==> config.mk <==
export PLATFORM = ihp-sg13g2
export DESIGN_NAME = ldm_ctrl
export DESIGN_NICKNAME = d
export VERILOG_FILES = /design/src/rtl/ldm_ctrl_pkg.sv /design/src/rtl/ldm_ctrl_ffs16.sv /design/src/rtl/ldm_ctrl.sv
export SDC_FILE = /design/constraint.sdc
export NUM_CORES = 1
export LEC_CHECK = 0
export BUFFER_PORTS_ARGS = -buffer_cell sg13g2_buf_2
export CAP_MARGIN = 25
export CORE_MARGIN = 20
export CORE_UTILIZATION = 30
export CTS_BUF_LIST = sg13g2_buf_4 sg13g2_buf_8 sg13g2_buf_16
export DETAILED_ROUTE_END_ITERATION = 7
export HOLD_SLACK_MARGIN = 0.05
export PLACE_DENSITY = 0.57
export SYNTH_ARGS = -nofsm -noshare
export SYNTH_HDL_FRONTEND = slang
export SYNTH_HIERARCHICAL = 1
export SYNTH_SLANG_ARGS = --single-unit
==> constraint.sdc <==
create_clock -name i_clk -period 2.21 [get_ports i_clk]
set_input_delay 0.663 -clock i_clk [delete_from_list [all_inputs] [get_ports i_clk]]
set_output_delay 0.663 -clock i_clk [all_outputs]
set_load 0.02 [all_outputs]
==> src/rtl/ldm_ctrl_pkg.sv <==
// Shared types and constants for the LDM/STM block-transfer sequencer.
package ldm_ctrl_pkg;

  // Architectural register count (width of the register list)
  localparam int LDM_NREG       = 16;
  // Byte stride between consecutive transfers
  localparam int LDM_WORD_BYTES = 4;

  // Sequencer states; WBACK is only reachable with base write-back compiled in
  typedef enum logic [1:0] {
    IDLE  = 2'd0,
    XFER  = 2'd1,
    WBACK = 2'd2
  } state_t;

  // Addressing mode encoded as {P,U}
  typedef enum logic [1:0] {
    MODE_DA = 2'b00,
    MODE_IA = 2'b01,
    MODE_DB = 2'b10,
    MODE_IB = 2'b11
  } mode_t;

  // Sign-extend an 8-bit offset intermediate to a 32-bit byte offset
  function automatic logic [31:0] sext8(input logic [7:0] v);
    return {{24{v[7]}}, v};
  endfunction

endpackage

==> src/rtl/ldm_ctrl_ffs16.sv <==
// Lowest-set-bit finder over a 16-bit vector.
// idx is the position of the lowest set bit; found is 0 when the vector is empty.
module ldm_ctrl_ffs16 (
  input  logic [15:0] vec,
  output logic [3:0]  idx,
  output logic        found
);

  // Scan from the top down so the lowest set bit is the last one written
  always_comb begin
    idx   = 4'd0;
    found = 1'b0;
    for (int k = 15; k >= 0; k--) begin
      if (vec[k]) begin
        idx   = 4'(k);
        found = 1'b1;
      end
    end
  end

endmodule

==> src/rtl/ldm_ctrl.sv <==
// LDM/STM block-transfer sequencer for the EX stage.
// Walks the register list lowest register first, one memory beat per set bit,
// and holds the front of the pipeline until the sequence completes.
// Optional feature: define LDM_BASE_WB_EN to append a base write-back beat
// (WBACK) when the W bit is set; without it i_wb is ignored.
module ldm_ctrl
  import ldm_ctrl_pkg::*;
#(
  parameter int NREG       = LDM_NREG,
  parameter int WORD_BYTES = LDM_WORD_BYTES
) (
  input  logic            i_clk,
  input  logic            i_rst_n,
  input  logic            i_start,
  input  logic [NREG-1:0] i_reg_list,
  input  logic            i_is_load,
  input  logic            i_pre,
  input  logic            i_up,
  input  logic            i_wb,
  input  logic [3:0]      i_base_code,
  input  logic            i_stall,
  input  logic [31:0]     i_rf_rd_data,
  output logic [3:0]      o_rf_rd_code,
  output logic            o_busy,
  output logic [31:0]     o_ldm_offset,
  output logic            o_ldm_mem_vld,
  output logic [3:0]      o_ldm_reg_code,
  output logic [31:0]     o_ldm_reg,
  output logic            o_ldm_wb_vld,
  output logic            o_done
);

  localparam logic [NREG-1:0] ONE_HOT0 = NREG'(1);

  // Sequencer state
  state_t          state_reg;
  logic [NREG-1:0] pending_reg;
  logic [3:0]      idx_reg;
  logic [4:0]      n_reg;
  mode_t           mode_reg;
  logic            is_load_reg;
  logic [3:0]      base_reg;

  // Current-beat decode
  logic [3:0]      cur_code;
  logic            cur_found;
  logic [NREG-1:0] pending_next;
  logic            last_beat;
  logic [4:0]      list_count;
  logic            wb_follow;

  // Offset arithmetic, all in an 8-bit intermediate (range is -64..+64)
  logic [7:0]      w8;
  logic [7:0]      iw8;
  logic [7:0]      wn8;
  logic [7:0]      beat_off8;
  logic [7:0]      wb_off8;

`ifdef LDM_BASE_WB_EN
  logic            wb_reg;
  assign wb_follow = wb_reg;
`else
  // W bit has no effect in this build; base write-back belongs to other logic
  logic            unused_wb;
  assign unused_wb = i_wb;
  assign wb_follow = 1'b0;
`endif

  ldm_ctrl_ffs16 u_ffs (
    .vec   (pending_reg),
    .idx   (cur_code),
    .found (cur_found)
  );

  assign pending_next = pending_reg & ~(ONE_HOT0 << cur_code);
  assign last_beat    = cur_found && (pending_next == '0);

  // Number of transfers in the incoming list
  always_comb begin
    list_count = 5'd0;
    for (int k = 0; k < NREG; k++) begin
      list_count = list_count + 5'(i_reg_list[k]);
    end
  end

  assign w8  = 8'(WORD_BYTES);
  assign iw8 = w8 * {4'd0, idx_reg};
  assign wn8 = w8 * {3'd0, n_reg};

  // Per-beat offset: lowest register always lands on the lowest address
  always_comb begin
    beat_off8 = 8'd0;
    case (mode_reg)
      MODE_IA: beat_off8 = iw8;
      MODE_IB: beat_off8 = iw8 + w8;
      MODE_DA: beat_off8 = iw8 + w8 - wn8;
      MODE_DB: beat_off8 = iw8 - wn8;
      default: beat_off8 = 8'd0;
    endcase
  end

  // Base write-back moves the base by the whole block in the U direction
  assign wb_off8 = mode_reg[0] ? wn8 : (8'd0 - wn8);

  // Store data is a straight pass-through of the register-file read port
  assign o_ldm_reg = i_rf_rd_data;

  // Output decode from registered state; busy is raised in the accept cycle too
  always_comb begin
    o_busy         = 1'b0;
    o_ldm_offset   = 32'd0;
    o_ldm_mem_vld  = 1'b0;
    o_ldm_reg_code = 4'd0;
    o_rf_rd_code   = 4'd0;
    o_ldm_wb_vld   = 1'b0;
    o_done         = 1'b0;
    case (state_reg)
      IDLE: begin
        o_busy = i_start & i_rst_n;
      end
      XFER: begin
        o_busy = 1'b1;
        if (cur_found) begin
          o_ldm_mem_vld  = 1'b1;
          o_ldm_reg_code = cur_code;
          o_rf_rd_code   = cur_code;
          o_ldm_wb_vld   = is_load_reg;
          o_ldm_offset   = sext8(beat_off8);
          o_done         = ~i_stall & last_beat & ~wb_follow;
        end else begin
          // Empty list: a single no-op cycle that only signals completion
          o_done = ~i_stall;
        end
      end
      WBACK: begin
        o_busy         = 1'b1;
        o_ldm_wb_vld   = 1'b1;
        o_ldm_reg_code = base_reg;
        o_ldm_offset   = sext8(wb_off8);
        o_done         = ~i_stall;
      end
      default: ;
    endcase
  end

  // Sequencer: latch the request, step one register per unstalled cycle
  always_ff @(posedge i_clk) begin
    if (!i_rst_n) begin
      state_reg   <= IDLE;
      pending_reg <= '0;
      idx_reg     <= 4'd0;
      n_reg       <= 5'd0;
      mode_reg    <= MODE_DA;
      is_load_reg <= 1'b0;
      base_reg    <= 4'd0;
`ifdef LDM_BASE_WB_EN
      wb_reg      <= 1'b0;
`endif
    end else begin
      case (state_reg)
        IDLE: begin
          if (i_start) begin
            pending_reg <= i_reg_list;
            idx_reg     <= 4'd0;
            n_reg       <= list_count;
            mode_reg    <= mode_t'({i_pre, i_up});
            is_load_reg <= i_is_load;
            base_reg    <= i_base_code;
`ifdef LDM_BASE_WB_EN
            wb_reg      <= i_wb;
`endif
            state_reg   <= XFER;
          end
        end
        XFER: begin
          if (!i_stall) begin
            if (!cur_found) begin
              state_reg <= IDLE;
            end else begin
              pending_reg <= pending_next;
              idx_reg     <= idx_reg + 4'd1;
              if (last_beat) begin
                state_reg <= wb_follow ? WBACK : IDLE;
              end
            end
          end
        end
        WBACK: begin
          if (!i_stall) begin
            state_reg <= IDLE;
          end
        end
        default: state_reg <= IDLE;
      endcase
    end
  end

endmodule

==> results.txt, run 1 <==
* Inserted Clock Buffers: 9
- TritonCTS built the clock tree.
* N_taps: 0
* I/O pin count: approximately 140
- Clock-pin slew was measured on the worst setup and hold paths at roughly 0.04 ns.
- After detailed routing, the number of remaining DRC violations is 0.
- Clock tree buffer depth: 2
- Pins over their fanout limit: 0
* Critical path arrival: approximately 1.9 ns
- Class of the most critical setup path: flop to output pin
- The first global-routing pass estimated between 20 and 25 mm of wire.
- Crit path capture: o_done
* Leakage dissipation: 658 nW
* Critical Path Source: pending_reg[2]
- Root cell of the clock tree: sg13g2_buf_4
* Site row count: 35
- Global routing usage summed across all routing layers: under 10%
- Summing the sequential cell areas from Yosys gives between 20% and 30% of the chip area.
* Placement-stage worst setup slack: -0.175 ns
- IR analysis of the VDD net gives a maximum drop of between 3 and 4 mV.
- For this run, the number of Yosys warnings is 4.
- After layout, the worst setup slack is -0.373 ns.
* Net switching share of the total power: between 30% and 40%
* Transition time of the tightest slew-check pin: around 0.31 ns
- Worst-path fanout max: 5
* Per-instance average area after synthesis: between 10 and 15 um^2
* Clock latency of the later-clocked register in the worst-skew pair: 0.22 ns
- Aggregate routed wire length: 16.0 mm
- The final layout contains 749 nets.
- R2R depth: 28
* Share of cells above drive strength 1: about a quarter
* Number of hold buffers added after CTS: 0
* Metal4 wire len: 990 um
- Measured along the x axis, the die boundary spans around 180 um.
* Crit path time final: around 2.6 ns
* Synth-to-layout area growth: 54.6%
- The flow ran to the end, but the final reports show violations.
- In this run the remaining antenna-violating nets after routing total 0.
- Register-to-register setup slack: -0.26 ns
- The floorplan step defined a die boundary enclosing a little over 30000 um^2.
* Share of the clock period used by the worst path after layout: 117%
- Worst Setup Start Kind: flop
* Final hold viol count: 0
* Quantity of I/O buffers inserted on ports: 64
* Flip-flop count of the largest register, all copies and words added: 16
* Core outline area: 18000 um^2
* Largest net degree at the start of global routing: 9
* Violation count after the first detailed-route iteration: roughly 270
* Main flop type after synthesis: sg13g2_dfrbpq_1
* Clock power frac: 11.9%
* Antenna violations before repair: 0
- In this run the vertical extent of the chip is about 180 um.
* Launching point of the worst reg2reg path: pending_reg[2]
- For this block, the via count after detailed routing is roughly 3.8k.
- FMAX: 0.387 GHz
* Total half-perimeter wirelength after legalization and detailed placement: 11.0 mm
- Final routed wire length divided by cell count: approximately 23 um
* Max-cap violations: 0
- In the detailed route, the total length drawn on Metal3 is approximately 6.5 mm.
- Counting instances, the worst hold path has a depth of 2.
- The congestion estimate from routability-driven global placement came to 0.507.
- The checks that failed: setup timing.
- Via/cell ratio: between 5 and 6
- Post-route cell area: 8660 um^2
- Initial Utilization: between 30% and 40%
* Sum of routed wire segments on Metal2: between 8 and 9 mm
* Depth of the CTS H-tree: 3
- Number of global-route vias before repair: 3810
* Type of the most critical hold path: flop to flop
- Post-Syn Area: approximately 5600 um^2
- Number of antenna cells inserted: 0
- Flops & latches, synth: 29
- Part of the power in registers: between 30% and 40%
- Critical path data required time: 1.55 ns
* Overflow left after global routing: 0
- P_int: 1.66 mW
- The placed instances occupy a cell area of between 6000 and 7000 um^2.
* Unrepaired setup endpoints after global routing: yes
- Dividing total power by cell area gives a power density of between 200 and 300 nW/um^2.
* Number of max-slew violations in the final report: 0
- For this run, the detailed router's first-pass iteration total came to 4.
- Distinct cell type count of the synthesized netlist: 34
* Relative slew margins: 87.5%
- Counting every sink on the clock net gives 29.
- Power spent charging and discharging nets: between 0.7 and 0.8 mW
- Per report_power, the combinational group accounts for a little under three fifths of the total.
- Count of mapped cells out of synthesis: between 400 and 500
- Count of final setup violators: 31
- Across the routed clock network, the largest skew measured is between 0.007 and 0.008 ns.
* Type of element capturing the critical path: output pin
- Fin Hold WS: ~0.38 ns
* Reg-to-Reg End: pending_reg[13]
critical path, stage by stage, from the launching register on:
cell	delay, ns
sg13g2_dfrbpq_2	0.21
sg13g2_buf_2	0.09
sg13g2_nor3_2	0.10
sg13g2_o21ai_1	0.07
sg13g2_o21ai_1	0.13
sg13g2_buf_2	0.14
sg13g2_nand4_1	0.11
sg13g2_buf_2	0.12
sg13g2_a21o_1	0.11
sg13g2_o21ai_1	0.04
sg13g2_o21ai_1	0.09
sg13g2_nor4_2	0.17
sg13g2_nor2b_1	0.07
sg13g2_nor3_2	0.08
sg13g2_buf_2	0.10
sg13g2_buf_8	0.07
what timing repair did:
| action | in CTS | in global routing |
|---|---|---|
| hold endpoints to repair | 0 | 0 |
| setup buffers | 59 | 44 |
| gates resized for setup | 87 | 52 |
| pin swaps | 22 | 44 |
| endpoints found under the setup margin | 29 | 49 |
layout make-up:
type	instances	area (um^2)
Multi-Input combinational cell	339	3630
Tie cell	31	225
Clock buffer	9	131
Clock inverter	3	16.3
Timing Repair Buffer	270	3160
Inverter	9	54.4
Fill cell	1091	9380
Sequential cell	29	1450
power by group through the flow:
stage / combinational, mW / sequential, mW / clock [mW]
after floorplan: 0.649 / 0.789 / 0
after global placement: 0.904 / 0.798 / 0
after detailed placement: 0.918 / 0.799 / 0
after CTS: 1.22 / 0.797 / 0.295
after global routing: 1.47 / 0.805 / 0.318
final: 1.37 / 0.802 / 0.292
how the worst min path moves through the flow:
| stage | from | to |
|---|---|---|
| after global placement | idx_reg[2] | idx_reg[2] |
| after CTS | idx_reg[0] | idx_reg[0] |
| final | idx_reg[0] | idx_reg[0] |
| after detailed placement | idx_reg[2] | idx_reg[2] |
| after global routing | idx_reg[0] | idx_reg[0] |
| after floorplan | pending_reg[12] | pending_reg[12] |
synth_stat cells, types with 5 or more instances:
library cell | count | area share (%)
sg13g2_and2_1 | 19 | 3.1
sg13g2_nand4_1 | 5 | 0.97
sg13g2_a22oi_1 | 17 | 3.3
sg13g2_o21ai_1 | 41 | 6.6
sg13g2_nor2b_1 | 29 | 4.7
sg13g2_buf_1 | 78 | 10
sg13g2_or2_1 | 7 | 1.1
sg13g2_a221oi_1 | 6 | 1.6
sg13g2_a21o_1 | 25 | 5.7
sg13g2_inv_1 | 9 | 0.88
sg13g2_nand2_1 | 35 | 4.5
sg13g2_nor3_1 | 13 | 2.1
sg13g2_nor2_1 | 31 | 4.0
sg13g2_dfrbpq_1 | 29 | 25
sg13g2_nor4_1 | 9 | 1.8
sg13g2_xnor2_1 | 23 | 6.0
sg13g2_nand3_1 | 14 | 2.3
sg13g2_a21oi_1 | 23 | 3.7
sg13g2_xor2_1 | 5 | 1.3
sg13g2_nand2b_1 | 10 | 1.6
routing by layer:
layer | global-route usage, % | up-vias | share of wire, %
Metal4 | 0.352 | 0 | 6.2
Metal3 | 9.78 | 143 | 40
Metal1 | - | 1984 | -
Metal5 | 0 | - | 0
Metal2 | 17.4 | 1699 | 54
placed cells by master (no fill, tap or decap), types with 2 or more instances in the layout:
cell type / instances
sg13g2_buf_1: 166
sg13g2_buf_2: 61
sg13g2_o21ai_1: 41
sg13g2_nand2_1: 30
sg13g2_tiehi: 29
sg13g2_a21o_1: 25
sg13g2_buf_8: 24
sg13g2_xnor2_1: 23
sg13g2_nor2_1: 22
sg13g2_nor2b_1: 22
sg13g2_buf_16: 18
sg13g2_and2_1: 17
sg13g2_a22oi_1: 17
sg13g2_dfrbpq_2: 15
sg13g2_nand3_1: 14
sg13g2_a21oi_1: 14
sg13g2_dfrbpq_1: 14
sg13g2_nor2_2: 12
sg13g2_inv_1: 11
sg13g2_nand2b_1: 10
sg13g2_buf_4: 10
sg13g2_a21oi_2: 9
sg13g2_nor3_1: 9
sg13g2_nor2b_2: 8
sg13g2_nand2_2: 7
sg13g2_nor4_2: 7
sg13g2_or2_1: 7
sg13g2_a221oi_1: 6
sg13g2_nor4_1: 6
sg13g2_xor2_1: 5
sg13g2_nand4_1: 5
sg13g2_nand3b_1: 4
sg13g2_nor3_2: 4
sg13g2_or3_1: 3
sg13g2_and3_1: 3
sg13g2_and4_1: 3
sg13g2_mux2_1: 3
sg13g2_and2_2: 2
sg13g2_tielo: 2
metrics by stage:
stage	utilization [%]	power [mW]	instances	TNS, ns
CTS	45.4	2.32	672	-5.89
finish	48.0	2.46	690	-8.09
floorplan	-	1.44	492	-0.0571
global route	48.0	2.59	690	-12.42
detailed placement	37.4	1.72	606	-0.862
global placement	37.4	1.70	606	-0.637
cells by family after synthesis:
logic type | count (synthesis) | share of synthesized area, %
muxes | 3 | 0.972
buffers and inverters | 93 | 13.0
and+or+nand+nor | 195 | 32.0
xor gates and xnor gates | 28 | 7.26
AOI/OAI and AO/OA | 113 | 21.2
DFF | 29 | 25.4
other | 2 | 0.259
Power figures use the tool's default switching activity.
==> inputs of run 2 (changes only) <==
--- a/config.mk
+++ b/config.mk
@@ -12,8 +12,7 @@
 export CTS_BUF_LIST = sg13g2_buf_4 sg13g2_buf_8 sg13g2_buf_16
 export DETAILED_ROUTE_END_ITERATION = 7
 export HOLD_SLACK_MARGIN = 0.05
-export PLACE_DENSITY = 0.57
+export PLACE_DENSITY = 0.56
 export SYNTH_ARGS = -nofsm -noshare
 export SYNTH_HDL_FRONTEND = slang
-export SYNTH_HIERARCHICAL = 1
 export SYNTH_SLANG_ARGS = --single-unit
==> results.txt, run 2 <==
- The biggest area contributor in the post-synthesis netlist is sg13g2_dfrbpq_1.
- Count of cells along the worst hold path: 2
- Register-to-register setup slack: around 0.43 ns
- Reg-to-Reg End: pending_reg[13]
- First-pass GRT wire length: around 22 mm
- Pin placement for this block handled between 100 and 150 I/O pins.
* Horizontal extent of the die: 181 um
- Flip-flop count of the largest register, all copies and words added: 16
- After synthesis, flip-flops and latches occupy a little under a quarter of the total area.
- The kind of cell with the highest combined delay along the critical path is compound AO/OA/AOI/OAI gates.
- Unrepaired setup endpoints after global routing: yes
* Final Skew: approximately 0.003 ns
* Number of iterations in the first detailed-routing pass: 4
- The die covers roughly 33000 um^2.
- Failing checks: setup timing
- CP bufs+invs: 5
* Core outline area: between 15000 and 20000 um^2
* Clock-pin transition on the worst setup and hold timing paths: about 0.02 ns
- CTS placed an instance of sg13g2_buf_8 at the clock tree root.
- Dividing the detail-routed via count by the number of cells gives about 5.5.
* Fin Hold WS: ~0.31 ns
- Post-Syn Area: between 5000 and 6000 um^2
- Final routed wire length divided by cell count: 22.7 um
* Crit path time final: ~2.5 ns
- FF/Latch Area: between 1000 and 1500 um^2
- Quantity of I/O buffers inserted on ports: 64
- The critical path is of the flop to output pin type.
- Number of max-slew violations in the final report: 0
- The number of antenna violations at the first check in global routing is 0.
- Global routing usage summed across all routing layers: approximately 5.8%
- Longest individual stage delay on the worst path: roughly 0.22 ns
* YS warnings: 1
* Worst Setup Start Kind: flop
* Commonest cells in the synthesized netlist: sg13g2_buf_1, sg13g2_nor2_1, sg13g2_o21ai_1
- The flow ran to the end, but the final reports show violations.
* Count of final setup violators: 29
- Global placement routability congestion: a little under 0.6
- Critical path arrival: about 1.9 ns
- Main flop type after synthesis: sg13g2_dfrbpq_1
- Overflow left after global routing: 0
- Worst setup slack after layout: -0.314 ns
* Total half-perimeter wirelength after legalization and detailed placement: 11.7 mm
* Initial Utilization: 31.2%
- Leakage dissipation: just under 800 nW
- Depth of the CTS H-tree: 3
* Site row count: 36
- Worst-path fanout max: 8
- The tool flagged a number of max-cap violations equal to 0.
* Worst-case vdd ir drop: between 10 and 15 mV
* Number of global-route vias before repair: 3553
* Number of cells in the design after placement: approximately 600
- The worst hold path begins at is_load_reg.
- Flops & latches, synth: 29
* Type of element capturing the critical path: output pin
- Once layout is complete, the utilization of the core stands at between 30% and 40%.
* Final hold viol count: 0
* Count of mapped cells out of synthesis: 509
* Fill cell total of the finished layout: around 1.3k
- Layout Nets: around 700
- Inserted Clock Buffers: 9
* Height of the die: approximately 180 um
- The top cell type by area accounts for about a quarter of the synthesized area.
- At the worst endpoint, the required time is 1.55 ns.
- Launching point of the worst reg2reg path: pending_reg[4]
* Footprint of the multi-input gates: about 3600 um^2
* Top library cells by usage in the layout, fill and taps aside: sg13g2_buf_1, sg13g2_buf_2, sg13g2_nor2_1
- For hold timing, the worst endpoint is is_load_reg.
- Cell types occupying the most area after synthesis: sg13g2_dfrbpq_1, sg13g2_buf_1, sg13g2_o21ai_1, sg13g2_nor2_1, sg13g2_nand2_1
* Relative slew margins: a little under nine tenths
- Power comes to between 2 and 2.5 mW.
- FMAX: 0.396 GHz
- In this run the remaining antenna-violating nets after routing total 0.
- For this floorplan the total number of well-tap instances is 0.
- Total vias in the final route: ~3.5k
* Type of the most critical hold path: flop to flop
* Critical path's slowest cell: sg13g2_a221oi_1
- Most frequent cell after synthesis: sg13g2_buf_1
* CTS tree: built
* Distinct cell type count of the synthesized netlist: 39
- The final layout contains routed wiring with a total length of roughly 14 mm.
- CTS saw 29 sinks.
- Entering global routing, the biggest net connects 9 pins.
* Number of antenna cells inserted: 0
* Share of the clock period used by the worst path after layout: 114%
- Share of cells above drive strength 1: a little under 20%
- Averaged over all synthesized cells, the footprint is 11.7 um^2.
- Pins over their fanout limit: 0
- Synth-to-layout area growth: 25.4%
* Transition time of the tightest slew-check pin: between 0.3 and 0.4 ns
* Most common library cell in the layout ignoring fill and taps: sg13g2_buf_1
- R2R depth: 12
* Clock latency of the later-clocked register in the worst-skew pair: 0.17 ns
- Clock tree buffer depth: 2
- After detailed routing, the number of remaining DRC violations is 0.
- In this run the power density over the cells is 293 nW/um^2.
- Post-Layout Cell Count: approximately 640
- List of cells traversed by the critical path: nor2b_2 -> nor2_2 -> a221oi_1 -> buf_2 -> nand3_1 -> a22oi_1 -> o21ai_1 -> a221oi_1 -> a21oi_1 -> a21oi_2 -> nor3_2 -> buf_8 -> buf_16 -> buf_16 -> buf_4
* Violation count after the first detailed-route iteration: about 170
==> run 2: layout make-up <==
| cell class | count | share of cell area [%] |
|---|---|---|
| multi-input combinational | 363 | 48.4 |
| timing repair buffer | 182 | 25.0 |
| sequential | 29 | 19.1 |
| tie | 31 | 3.01 |
| clock buffer | 9 | 2.84 |
| inverter | 19 | 1.38 |
| clock inverter | 3 | 0.218 |
==> run 2: worst max-delay path by stage <==
stage               cells after the start  slack, ns        start                to
CTS                                    15      -0.33  mode_reg[1]  o_ldm_offset[11]
global placement                       15      -0.17  mode_reg[1]  o_ldm_offset[11]
detailed placement                     15      -0.20     n_reg[1]  o_ldm_offset[11]
global route                           15      -0.50  mode_reg[1]  o_ldm_offset[11]
floorplan                              13      -0.21   idx_reg[1]  o_ldm_offset[10]
finish                                 15      -0.31  mode_reg[1]  o_ldm_offset[15]
==> run 2: cells by family (layout without fill, tap and decap cells) <==
group,count (synthesis),count (layout),synth area share (%)
muxes,4,4,1.25
and+or+nand+nor,206,206,30.5
other,2,31,0.243
DFF,29,29,23.8
xor gates and xnor gates,24,24,5.84
AOI/OAI and AO/OA,129,129,22.3
buffers and inverters,115,213,16.1
==> run 2: per-layer routing <==
metal / GRT usage, % / wire length (um)
Metal2: 13.9 / 7650
Metal3: 9.67 / 6590
Metal4: 0.0273 / 202
Metal5: 0 / 0
==> run 2: worst reg2reg max path, stage by stage (launching register included) <==
cell and delay, ns:
sg13g2_dfrbpq_1 0.22, sg13g2_or2_1 0.14, sg13g2_nor2_1 0.10, sg13g2_nand2_1 0.09, sg13g2_buf_1 0.10, sg13g2_o21ai_1 0.09
sg13g2_buf_2 0.15, sg13g2_nor2_1 0.16, sg13g2_nor2_1 0.15, sg13g2_buf_1 0.21, sg13g2_a21o_1 0.12, sg13g2_a22oi_1 0.06
sg13g2_nor2_1 0.06
==> run 2: repair_timing <==
action	4_1_cts	5_1_grt
pin swaps	18	37
hold buffers	0	0
cloned	0	0
gates resized for setup	24	24
setup endpoints to repair	31	33
setup buffers	14	19
==> run 2: per-stage QoR <==
| step | setup WS (ns) | TNS [ns] | cell area (um^2) |
|---|---|---|---|
| 2_1_floorplan | -0.213 | -5.11 | 6200 |
| 3_3_place_gp | -0.170 | -2.56 | 6690 |
| 3_5_place_dp | -0.195 | -3.50 | 6690 |
| 4_1_cts | -0.334 | -7.93 | 7180 |
| 5_1_grt | -0.500 | -12.99 | 7480 |
| 6_report | -0.314 | -7.71 | 7480 |
==> run 2: power by group <==
group,switching (mW),internal [mW]
combinational,0.490,0.449
clock,0.166,0.302
sequential,0.0258,0.762
==> inputs of run 3 (changes only) <==
--- a/config.mk
+++ b/config.mk
@@ -5,6 +5,7 @@
 export SDC_FILE = /design/constraint.sdc
 export NUM_CORES = 1
 export LEC_CHECK = 0
+export ABC_AREA = 1
 export BUFFER_PORTS_ARGS = -buffer_cell sg13g2_buf_2
 export CAP_MARGIN = 25
 export CORE_MARGIN = 20
@@ -12,7 +13,7 @@
 export CTS_BUF_LIST = sg13g2_buf_4 sg13g2_buf_8 sg13g2_buf_16
 export DETAILED_ROUTE_END_ITERATION = 7
 export HOLD_SLACK_MARGIN = 0.05
-export PLACE_DENSITY = 0.56
+export PLACE_DENSITY = 0.58
 export SYNTH_ARGS = -nofsm -noshare
 export SYNTH_HDL_FRONTEND = slang
 export SYNTH_SLANG_ARGS = --single-unit
==> results.txt, run 3 <==
* Overflow left after global routing: 0
- The HPWL after detailed placement is 10.1 mm.
- STA puts the critical path data arrival time at just under 2 ns.
- Relative slew margins: around nine tenths
- Flops & latches, synth: 29
- Root cell of the clock tree: sg13g2_buf_4
- Clock latency on the worst-skew pair, taken at its later pin, is about 0.22 ns.
* Share of the clock period used by the worst path after layout: 118%
- The critical path is of the flop to output pin type.
* Number of max-slew violations in the final report: 0
- Excluding fillers, the count of instances in the completed layout stands at around 640.
- Total vias in the final route: 3351
- Top library cells by usage in the layout, fill and taps aside: sg13g2_buf_1, sg13g2_inv_1, sg13g2_nand2_1
- Based on the critical path, the design can be clocked at up to 0.383 GHz.
- In the final layout, the share of cells above drive strength 1 is 26.6%.
- Sequential cells were found to cover between 20% and 30% of the synthesized design area.
- I/O pin count: 136
* Height of the die: 169 um
- Depth of the CTS H-tree: 3
- Via/cell ratio: about 5.2
- After technology mapping, the gate count stands at between 400 and 500.
* Per-instance average area after synthesis: 10.7 um^2
- The run finished, with violations left.
- Worst-case vdd ir drop: a little over 4 mV
- For this design, the sink count on the clock tree is 29.
* Clock-pin transition on the worst setup and hold timing paths: approximately 0.040 ns
- Inserted Clock Buffers: 9
- The worst setup path is captured at an output pin.
- For this run, design rule violations remaining after detail routing come to 0.
- Metal4 wire len: between 700 and 800 um
- Final Skew: between 0.007 and 0.008 ns
- Wires add up to around 14 mm.
- Distinct cell type count of the synthesized netlist: 24
- Number of iterations in the first detailed-routing pass: 4
- Transition time of the tightest slew-check pin: approximately 0.26 ns
- Failing checks: setup timing
- Top routing layer used: Metal4
- The number of global-route vias before repair came to 3325.
- Global routing consumed, over all layers together, 6.46% of the routing resources.
- Portion of synthesized cell area occupied by the leading cell type: 28.3%
- Sum of routed wire segments on Metal2: a little over 8 mm
- Clock tree buffer depth: 2
* Leakage dissipation: between 500 and 600 nW
* Initial Utilization: a little under a third
- The hold violation count in the final report came to 0.
- The floorplan step defined a die boundary enclosing approximately 29000 um^2.
- The library cell used most frequently in the layout, excluding fill and tap cells, is sg13g2_buf_1.
- The synthesized netlist occupies a cell area of about 5000 um^2.
* Number of nets with antenna violations after routing: 0
- Subtracting the final worst setup slack from the clock period gives ~2.6 ns.
* Site row count: 33
- Among all flip-flop cells after synthesis, the most frequent one is sg13g2_dfrbpq_1.
- The max-fanout violation count is 0.
- Power density over cell area: between 200 and 300 nW/um^2
* Most frequent cell after synthesis: sg13g2_nand2_1
* Final routed wire length divided by cell count: approximately 22 um
- Cell types occupying the most area after synthesis: sg13g2_dfrbpq_1, sg13g2_nand2_1, sg13g2_buf_1, sg13g2_a21oi_1, sg13g2_inv_1
- Setup tns final: -7.22 ns
- Flip-flop count of the largest register, all copies and words added: 16
- Detail Route Metal3 WL: 5.02 mm
- The worst setup path is launched from a flop.
* Quantity of I/O buffers inserted on ports: 64
- Type of the most critical hold path: flop to flop
- Synth-to-layout area growth: 53.5%
* Core outline area: 16100 um^2
* Unrepaired setup endpoints after global routing: yes
- Worst setup slack after layout: -0.402 ns
* Horizontal extent of the die: approximately 170 um
* Layout Nets: just under 700
- Global placement routability congestion: about 0.50
- Number of antenna cells inserted: 0
- Fill cell total of the finished layout: 1003
- Commonest cells in the synthesized netlist: sg13g2_nand2_1, sg13g2_buf_1, sg13g2_inv_1
- Max-cap violations in this run came to 0.
- Setup violations remaining at the end of the flow were counted as 28.
- During tapcell insertion the tool placed 0 well taps.
- After detailed placement, the design holds a cell count of 577.
- First-pass GRT wire length: about 21 mm
* Violation count after the first detailed-route iteration: approximately 180
- Antenna violations before repair: 0
- For this run, the number of Yosys warnings is 1.
* Dominant cell type by area after synthesis: sg13g2_dfrbpq_1
* Worst-path fanout max: 2
- CTS tree: built
* Largest net degree at the start of global routing: 9
- Critical path data required time: between 1.5 and 2 ns
-- run 3: cell types whose count changed after synthesis, moves of 14 or more --
cell and delta:
sg13g2_o21ai_1 -14, sg13g2_a22oi_1 -19, sg13g2_a21oi_1 +28, sg13g2_a21o_1 -16, sg13g2_nand2_1 +36, sg13g2_inv_1 +42
-- run 3: worst max-delay path: stages, from the launching register on --
cell and delay [ns]:
sg13g2_dfrbpq_1 0.20, sg13g2_inv_2 0.04, sg13g2_o21ai_1 0.12, sg13g2_a21oi_2 0.09, sg13g2_o21ai_1 0.11, sg13g2_nand2_1 0.07
sg13g2_nand2_1 0.04, sg13g2_nand2_1 0.06, sg13g2_nand2_2 0.04, sg13g2_nand2_2 0.05, sg13g2_nand2_2 0.04, sg13g2_nand3_1 0.15
sg13g2_nor2_2 0.13, sg13g2_nand2_2 0.06, sg13g2_nand2_1 0.06, sg13g2_nand2_2 0.07, sg13g2_nor2_2 0.06, sg13g2_nand2_2 0.06
sg13g2_nor2_2 0.06, sg13g2_nand2_2 0.05, sg13g2_nor2b_2 0.08, sg13g2_buf_8 0.10
-- run 3: logic make-up (layout without fill, tap and decap cells) --
kind of cell           after synthesis  count (layout)  share of synthesized area [%]
AO/OA/AOI/OAI                      106             106                           20.3
XOR/XNOR                            23              23                           6.65
buffers and inverters              134             275                           17.2
flip-flops                          29              29                           28.3
other                                2              31                          0.289
AND/OR/NAND/NOR                    175             175                           27.3
-- run 3: what timing repair did --
action                                  in CTS  in global routing
endpoints found under the hold margin        0                  0
gates resized for setup                     60                 78
setup buffers                               55                 21
pin swaps                                   10                 40
endpoints found under the setup margin      30                 43
hold buffers                                 0                  0
-- run 3: per-layer routing --
layer	track usage [%]	up-vias
Metal2	18.0	1468
Metal4	0.546	0
Metal5	0	-
Metal3	8.58	111
Metal1	-	1772
-- run 3: worst paths after layout --
kind	start	end	slack, ns	cells past startpoint
worst min-delay path	pending_reg[8]	pending_reg[8]	0.31	2
worst max-delay path	pending_reg[15]	o_done	-0.40	21
worst max register to register	pending_reg[15]	pending_reg[13]	-0.35	32
worst min register to register	pending_reg[8]	pending_reg[8]	0.31	2
-- run 3: layout make-up --
class                           count  area, um^2  area share (%)
Sequential cell                    29        1430            18.6
Clock buffer                        9         131            1.70
Inverter                           61         357            4.64
Clock inverter                      6        32.7           0.424
Tie cell                           31         225            2.92
Multi-Input combinational cell    304        2950            38.3
Timing Repair Buffer              199        2580            33.5
-- run 3: where the power goes --
group	switching (mW)	internal, mW
sequential	0.0267	0.769
clock	0.141	0.157
combinational	0.529	0.551
-- run 3: through the flow --
step	hold slack, ns	utilization (%)	total power, mW	area [um^2]	worst slack [ns]
after floorplan	0.283	-	1.29	5310	-0.125
after global placement	0.298	37.2	1.48	5990	-0.131
after detailed placement	0.305	37.2	1.49	5990	-0.126
after CTS	0.317	44.6	2.04	7180	-0.288
after global routing	0.332	47.8	2.30	7700	-0.573
final	0.312	47.8	2.17	7700	-0.402
